### src/rtl/mips_mc_ctrl_pkg.sv
// Shared types and encodings for the multi-cycle MIPS control unit.
package mips_mc_ctrl_pkg;

  localparam int unsigned STATE_W = 4;
  localparam int unsigned OP_W    = 6;

  typedef enum logic [STATE_W-1:0] {
    S_FETCH    = 4'd0,
    S_DECODE   = 4'd1,
    S_EXEC_R   = 4'd2,
    S_EXEC_I   = 4'd3,
    S_MEM_ADDR = 4'd4,
    S_MEM_RD   = 4'd5,
    S_MEM_WR   = 4'd6,
    S_WB_R     = 4'd7,
    S_WB_I     = 4'd8,
    S_WB_MEM   = 4'd9,
    S_BRANCH   = 4'd10,
    S_JUMP     = 4'd11,
    S_HALT     = 4'd12
  } state_e;

  localparam logic [OP_W-1:0] OP_RTYPE = 6'h00;
  localparam logic [OP_W-1:0] OP_ADDI  = 6'h08;
  localparam logic [OP_W-1:0] OP_LW    = 6'h23;
  localparam logic [OP_W-1:0] OP_SW    = 6'h2B;
  localparam logic [OP_W-1:0] OP_BEQ   = 6'h04;
  localparam logic [OP_W-1:0] OP_BNE   = 6'h05;
  localparam logic [OP_W-1:0] OP_J     = 6'h02;

  localparam logic [1:0] SRCB_RT      = 2'd0;
  localparam logic [1:0] SRCB_FOUR    = 2'd1;
  localparam logic [1:0] SRCB_IMM     = 2'd2;
  localparam logic [1:0] SRCB_IMM_SH2 = 2'd3;

  localparam logic [1:0] ALUOP_ADD   = 2'd0;
  localparam logic [1:0] ALUOP_SUB   = 2'd1;
  localparam logic [1:0] ALUOP_FUNCT = 2'd2;

  localparam logic [1:0] PCSRC_ALU    = 2'd0;
  localparam logic [1:0] PCSRC_ALUOUT = 2'd1;
  localparam logic [1:0] PCSRC_JUMP   = 2'd2;

endpackage

### src/rtl/mips_mc_ctrl.sv
// Multi-cycle MIPS control FSM: sequences fetch/decode/execute/memory/writeback
// and counts retired instructions.
module mips_mc_ctrl
  import mips_mc_ctrl_pkg::*;
#(
  parameter logic [5:0]  HALT_OP = 6'h3F,
  parameter int unsigned CNT_W   = 16
) (
  input  logic             clk,
  input  logic             rst,
  input  logic [5:0]       opcode,
  input  logic             zero,
  input  logic             mem_ready,
  output logic             mem_rd,
  output logic             mem_we,
  output logic             ir_we,
  output logic             pc_we,
  output logic             reg_we,
  output logic             iord,
  output logic             alu_src_a,
  output logic [1:0]       alu_src_b,
  output logic [1:0]       alu_op,
  output logic             reg_dst,
  output logic             mem_to_reg,
  output logic [1:0]       pc_src,
  output logic             done,
  output logic [3:0]       state,
  output logic [CNT_W-1:0] retired
);

  state_e           state_q, state_d;
  logic             retire_c;
  logic [CNT_W-1:0] retired_q;

  always_ff @(posedge clk) begin
    if (rst) state_q <= S_FETCH;
    else     state_q <= state_d;
  end

  // Next state, plus a strobe on the last cycle of every completed instruction.
  always_comb begin
    state_d  = state_q;
    retire_c = 1'b0;
    case (state_q)
      S_FETCH:    if (mem_ready) state_d = S_DECODE;
      S_DECODE: begin
        case (opcode)
          OP_RTYPE:     state_d = S_EXEC_R;
          OP_ADDI:      state_d = S_EXEC_I;
          OP_LW, OP_SW: state_d = S_MEM_ADDR;
          OP_BEQ, OP_BNE: state_d = S_BRANCH;
          OP_J:         state_d = S_JUMP;
          default: begin
            if (opcode == HALT_OP) begin
              state_d = S_HALT;
            end else begin
              state_d  = S_FETCH;
              retire_c = 1'b1;
            end
          end
        endcase
      end
      S_EXEC_R:   state_d = S_WB_R;
      S_EXEC_I:   state_d = S_WB_I;
      S_MEM_ADDR: state_d = (opcode == OP_LW) ? S_MEM_RD : S_MEM_WR;
      S_MEM_RD:   if (mem_ready) state_d = S_WB_MEM;
      S_MEM_WR: begin
        if (mem_ready) begin
          state_d  = S_FETCH;
          retire_c = 1'b1;
        end
      end
      S_WB_R, S_WB_I, S_WB_MEM, S_BRANCH, S_JUMP: begin
        state_d  = S_FETCH;
        retire_c = 1'b1;
      end
      S_HALT:     state_d = S_HALT;
      default:    state_d = S_FETCH;
    endcase
  end

  // Output decode; reset forces every enable and memory request low.
  always_comb begin
    mem_rd     = 1'b0;
    mem_we     = 1'b0;
    ir_we      = 1'b0;
    pc_we      = 1'b0;
    reg_we     = 1'b0;
    iord       = 1'b0;
    alu_src_a  = 1'b0;
    alu_src_b  = SRCB_RT;
    alu_op     = ALUOP_ADD;
    reg_dst    = 1'b0;
    mem_to_reg = 1'b0;
    pc_src     = PCSRC_ALU;
    done       = 1'b0;
    case (state_q)
      S_FETCH: begin
        mem_rd    = 1'b1;
        alu_src_b = SRCB_FOUR;
        ir_we     = mem_ready;
        pc_we     = mem_ready;
      end
      S_DECODE:   alu_src_b = SRCB_IMM_SH2;
      S_EXEC_R: begin
        alu_src_a = 1'b1;
        alu_op    = ALUOP_FUNCT;
      end
      S_EXEC_I, S_MEM_ADDR: begin
        alu_src_a = 1'b1;
        alu_src_b = SRCB_IMM;
      end
      S_MEM_RD: begin
        mem_rd = 1'b1;
        iord   = 1'b1;
      end
      S_MEM_WR: begin
        mem_we = 1'b1;
        iord   = 1'b1;
      end
      S_WB_R: begin
        reg_we  = 1'b1;
        reg_dst = 1'b1;
      end
      S_WB_I:     reg_we = 1'b1;
      S_WB_MEM: begin
        reg_we     = 1'b1;
        mem_to_reg = 1'b1;
      end
      S_BRANCH: begin
        alu_src_a = 1'b1;
        alu_op    = ALUOP_SUB;
        pc_src    = PCSRC_ALUOUT;
        pc_we     = (opcode == OP_BNE) ? ~zero : zero;
      end
      S_JUMP: begin
        pc_we  = 1'b1;
        pc_src = PCSRC_JUMP;
      end
      S_HALT:     done = 1'b1;
      default:    done = 1'b0;
    endcase
    if (rst) begin
      mem_rd = 1'b0;
      mem_we = 1'b0;
      ir_we  = 1'b0;
      pc_we  = 1'b0;
      reg_we = 1'b0;
    end
  end

  always_ff @(posedge clk) begin
    if (rst)           retired_q <= '0;
    else if (retire_c) retired_q <= retired_q + CNT_W'(1);
  end

  assign retired = retired_q;
  assign state   = 4'(state_q);

endmodule

### config.mk
export PLATFORM = ihp-sg13g2
export DESIGN_NAME = mips_mc_ctrl
export DESIGN_NICKNAME = d
export VERILOG_FILES = /design/src/rtl/mips_mc_ctrl_pkg.sv /design/src/rtl/mips_mc_ctrl.sv
export SDC_FILE = /design/constraint.sdc
export NUM_CORES = 1
export LEC_CHECK = 0
export ABC_AREA = 1
export BUFFER_PORTS_ARGS = -buffer_cell sg13g2_buf_4
export CORE_MARGIN = 20
export CORE_UTILIZATION = 54
export CTS_BUF_LIST = sg13g2_buf_4
export DETAILED_ROUTE_END_ITERATION = 10
export PLACE_DENSITY_LB_ADDON = 0.08
export SETUP_SLACK_MARGIN = 0.02
export SLEW_MARGIN = 40
export SYNTH_ARGS = -nofsm -noshare
export SYNTH_HDL_FRONTEND = slang
export SYNTH_SLANG_ARGS = --single-unit
### constraint.sdc
create_clock -name clk -period 1.3 [get_ports clk]
set_input_delay 0.195 -clock clk [delete_from_list [all_inputs] [get_ports clk]]
set_output_delay 0.195 -clock clk [all_outputs]
set_load 0.005 [all_outputs]
==> flow_summary.ini, run 1 <==
[floorplan]
die_h_um = 107.8
fp.coreArea_um2 = 4349
ios = 46
die_w_um = 107.8
dieArea_um2 = 11630
taps = 0
std_cell_rows = 17
start_util_pct = 57.15

[detailed_routing]
vias = 1607
wl_metal3_um = 2276
viasPerCell = 5.411
remaining_drc_errors = 0
routedWlPerCell_um = 20.08
dr.first_iter.drc_count = 107
dr_wl_metal4_um = 217
ant_nets = 0
wl_um = 5963
first_pass_iters = 4
wirelength_metal2_um = 3459

[synthesis]
synthMuxAreaShare_pct = 0
synth_cells = 192
synth_comb_area_leader = simple AND/OR/NAND/NOR gates
synth_compound_area_share_pct = 8.612
synthDistinctLibCells = 28
yosys_warnings = 1
ys.flop_type = dfrbpq_1
yosysSeqAreaShare_pct = 39.42
synth_top_area_share_pct = 39.42
synth-xor-area-share_pct = 4.088
synth.area.top_cells = dfrbpq_1 39%, nand2_1 8.8%, nor2_1 6.7%, nor3_1 6.6%, a21oi_1 5.1%
synth_top_cell_by_area = dfrbpq_1
synth.avg_cell_area_um2 = 12.95
synthSimpleGateAreaFrac_pct = 39.42
ys_ff_latch = 20
syn_area_um2 = 2486

[clock_network]
cts_sinks = 20
cts_made_buffers = 5
cts_tree = done
cts-root-buf = buf_4
h-tree-depth = 2
cts-hold-fix-buffers = 0
clkLatencyLatePin_ns = 0.18
clkTransAtPathRegs_ns = 0.04
max-clock-path-buffers = 2

[grt]
grt_antenna_before_repair = 0
grt-ovfl-total = 0
grt_pass1_wl_um = 8798
grt_max_degree = 8
grtUsageTotal_pct = 6.981
grt_pass1_vias = 1442

[timing]
hold_viol = 0
slew_headroom_pct = 88.48
fmax_mhz = 792.5
holdWs_ns = 0.3050
setup_viol = 0
setup_ws_ns = 0.03819
rsz0062_at_grt = true
drv_slew = 0
max_slew.worst_pin.slew_ns = 0.2887
finClkSkew_ns = 0.003133
finalCriticalPeriod_ns = 1.262
period_share_pct = 97.06
drv_fanout = 0

[layout]
fin_util_pct = 84.02
syn_to_final_growth_pct = 47.01
layout-drive-gt1-share_pct = 29.97
nFillCells = 186
final_nets = 309
final_cells = 297
antenna_cells = 0

[placed_design]
placement.io_buffers = 45
dp_hpwl_um = 4534
gp_congestion = 0.5152
placed_cells = 272
dp_slack_ns = 0.02863

[worst_setup_path]
critical_path_required_ns = 1.37
cp_data_arrival_time_ns = 1.33
worstSetupPathType = reg2reg
start_kind = flop
worst_setup_path_end_kind = flop
crit_fanout = 7

[power]
ir_drop_uv = 8345
p_leak_nw = 68.04
powerDensity_nw_per_um2 = 532.6

[worst_hold_path]
hold_class = in2reg

[run]
drv_cap = 0

[run_status]
status = finished, final reports clean
registers in the layout, indices dropped and copies added, names as in the netlist:
| name | count |
|---|---|
| retired | 16 |
| state | 4 |
per-stage QoR:
step / total power, mW / area [um^2] / setup TNS (ns)
2_1_floorplan: 1.273 / 2624 / 0
3_3_place_gp: 1.589 / 3393 / 0
3_5_place_dp: 1.593 / 3393 / 0
4_1_cts: 1.872 / 3487 / 0
5_1_grt: 2.056 / 3654 / -0.4298
6_report: 1.946 / 3654 / 0
metal layers:
metal,global-route usage (%),up-vias,share of wire (%)
Metal4,0.08587,4,3.6
Metal5,0,-,0.15
Metal1,-,834,-
Metal2,18.85,708,58
Metal3,10.10,61,38
report_power, final:
group,internal [mW],switching (mW)
clock,0.141,0.126
combinational,0.348,0.368
sequential,0.912,0.0518
worst paths after layout:
check	slack, ns	startpoint	cells past startpoint	end
setup / recovery	0.04	state[2]	9	retired[5]
hold / removal	0.31	rst	3	state[1]
setup reg to reg	0.04	state[2]	9	retired[5]
hold reg to reg	0.31	retired[8]	2	retired[8]
what timing repair did:
item	4_1_cts	5_1_grt
pin swaps	2	10
gates resized for setup	3	14
setup buffers	2	18
endpoints found under the setup margin	5	18
layout by cell type (no fill, tap or decap), types with 6 or more instances in the layout:
| cell type | instances |
|---|---|
| tiehi | 20 |
| nand2_1 | 29 |
| inv_2 | 6 |
| nand3_1 | 11 |
| dfrbpq_1 | 11 |
| nor3_1 | 17 |
| nand2_2 | 8 |
| buf_1 | 37 |
| a21oi_1 | 13 |
| nor2_1 | 22 |
| buf_4 | 50 |
| dfrbpq_2 | 9 |
| inv_1 | 20 |
critical path, stage by stage, from the launching register on:
cell and delay [ns]:
dfrbpq_2 0.23, nor3_2 0.18, nand2_2 0.08, inv_2 0.05, nand3b_1 0.11, nand2_2 0.07, nand2_1 0.12, nor2_2 0.14
nand2_1 0.09, nor2b_1 0.08
synthesized netlist by cell type (3+ instances only):
cell type	instances
nor2_2	3
nor2_1	23
inv_1	21
nor3_1	18
buf_1	4
dfrbpq_1	20
a21oi_1	14
nand4_1	5
xnor2_1	4
nor2b_1	5
nand3_1	11
inv_2	5
nand2_1	30
nand2_2	7
xor2_1	3
cells by family (layout without fill, tap and decap cells):
logic type             Yosys count  count (layout)
AO/OA/AOI/OAI                   21              21
other                            1              20
buffers and inverters           31             117
XOR/XNOR                         7               7
AND/OR/NAND/NOR                112             112
flip-flops                      20              20
cell type report:
| class | count | area, um^2 | area share [%] |
|---|---|---|---|
| sequential | 20 | 996.1 | 27.26 |
| multi-input combinational | 140 | 1315 | 36.00 |
| clock buffer | 5 | 72.58 | 1.986 |
| inverter | 26 | 152.4 | 4.171 |
| timing repair buffer | 86 | 972.5 | 26.61 |
| tie | 20 | 145.2 | 3.972 |
Note: power is estimated with default switching activity, not from simulation.
==> inputs of run 2 (changes only) <==
- CAP_MARGIN: not set -> 25
- PLACE_DENSITY: not set -> 0.83
- PLACE_DENSITY_LB_ADDON: 0.08 -> not set
==> run 2 against run 1 <==
Non-clock buffer count fell by 8. Worst setup slack better by 0.019 ns. Routed wire length increased by 2.9%. Combinational power shrank 3.2%. Critical endpoint is now retired[14]. Largest cell class unchanged. Maximum frequency up 1.5%. Clock skew rose by 0.0021 ns. Critical path type unchanged. Clock power grew 1%. Sequential power decreased by 1%. Largest power group unchanged. Via count increased by 0.19%. Core utilization shrank 1.4 points. Sequential cell count unchanged.
==> flow_summary.ini, run 2 (synthesized netlist as in run 1, its figures left out) <==
[run_status]
status = finished, final reports clean

[grt]
grt_antenna_before_repair = 0
grt_pass1_wl_um = 9151
grt_max_degree = 9
grt-ovfl-total = 0
grt_pass1_vias = 1504
grtUsageTotal_pct = 7.407

[worst_setup_path]
timing.rr.start = retired[6]
path_buf_inv = 0
cp_data_arrival_time_ns = 1.30
critPathTopFamily = simple AND/OR/NAND/NOR gates
crit_chain = nand2_2, nor2b_2, nand3_1, nor3_2, nand3_1, nor2b_2, xor2_1, nand2_1, a21oi_2
r2r_slack_ns = 0.06
critical_path_required_ns = 1.36
worst_setup_path_end_kind = flop
slowest_stage = dfrbpq_1
reg2reg_to = retired[14]
start_kind = flop
worstSetupPathType = reg2reg
cpPeakStageDelay_ns = 0.20
cp-endpoint = retired[14]
reg2reg_depth = 9
startpoint = retired[6]
crit_fanout = 2
cp.depth = 9

[timing]
setup_tns_ns = 0
fmax_mhz = 804.7
finClkSkew_ns = 0.005263
slew_headroom_pct = 92.13
rsz0062_at_grt = true
max_slew.worst_pin.slew_ns = 0.1974
setup_viol = 0
setup_ws_ns = 0.05731
finalCriticalPeriod_ns = 1.243
period_share_pct = 95.59
drv_slew = 0
drv_fanout = 0
hold_viol = 0
holdWs_ns = 0.1683

[layout]
layout-drive-gt1-share_pct = 29.41
final_cell_mix = 50 x buf_4, 30 x buf_1, 29 x nand2_1, 21 x nor2_1
syn_to_final_growth_pct = 44.53
antenna_cells = 0
largest_reg_flops = 16
final_cells = 289
final_common_cell = buf_4
fin_util_pct = 82.60
final_cell_area_um2 = 3593
final_nets = 301

[clock_network]
max-clock-path-buffers = 2
cts_tree = done
cts-root-buf = buf_4
clkTransAtPathRegs_ns = 0.04
cts-hold-fix-buffers = 0
clkLatencyLatePin_ns = 0.19
h-tree-depth = 2
cts_sinks = 20
cts_made_buffers = 5

[power]
p_leak_nw = 74.84
total_power_mw = 1.916
ir_drop_uv = 6201
powerDensity_nw_per_um2 = 533.2

[floorplan]
die_w_um = 107.8
dieArea_um2 = 11630
std_cell_rows = 17
start_util_pct = 57.15
taps = 0
fp.coreArea_um2 = 4349
ios = 46
die_h_um = 107.8

[placed_design]
dp_slack_ns = -0.02176
placed_cells = 268
placement.io_buffers = 45
dp_hpwl_um = 4893
gp_congestion = 0.5405
placedInstanceArea_um2 = 3351

[worst_hold_path]
hold_class = in2reg
hold_depth = 2

[detailed_routing]
viasPerCell = 5.571
routedWlPerCell_um = 21.24
dr.first_iter.drc_count = 118
wirelength_metal2_um = 3474
vias = 1610
remaining_drc_errors = 0
dr_wl_metal4_um = 386
wl_um = 6138
first_pass_iters = 4
ant_nets = 0
wl_metal3_um = 2277
highest_layer = Metal4

[run]
drv_cap = 0
==> run 2: power by group <==
part	switching, mW	internal [mW]
clock network	0.130	0.141
logic	0.365	0.326
registers	0.0439	0.909
total	0.539	1.38
==> run 2: worst reg2reg max path: cells and delay by family, from the launching register on <==
| family | cells | stage delay [ns] |
|---|---|---|
| DFF | 1 | 0.20 |
| AOI/OAI and AO/OA | 1 | 0.07 |
| and+or+nand+nor | 7 | 0.72 |
| xor gates and xnor gates | 1 | 0.12 |
==> run 2: layer usage <==
layer   vias up  track usage, %
Metal3       83           9.585
Metal4        0          0.3435
Metal2      708           21.25
Metal5        -               0
Metal1      819               -
==> run 2: worst min path at each step <==
stage | from | end | slack, ns
4_1_cts | rst | state[2] | 0.16
5_1_grt | rst | state[2] | 0.16
2_1_floorplan | retired[8] | retired[8] | 0.28
3_3_place_gp | retired[9] | retired[9] | 0.29
3_5_place_dp | retired[8] | retired[8] | 0.30
6_report | rst | state[2] | 0.17
==> run 2: area by class of cell <==
class | count | area, um^2
sequential | 20 | 988.8
multi-input combinational | 140 | 1321
timing repair buffer | 78 | 912.6
inverter | 26 | 152.4
tie | 20 | 145.2
clock buffer | 5 | 72.58
fill | 179 | 756.6
==> run 2: repair_timing <==
action,in CTS,in global routing
pin swaps,3,8
setup endpoints to repair,7,20
gates resized for setup,5,9
setup buffers,4,12
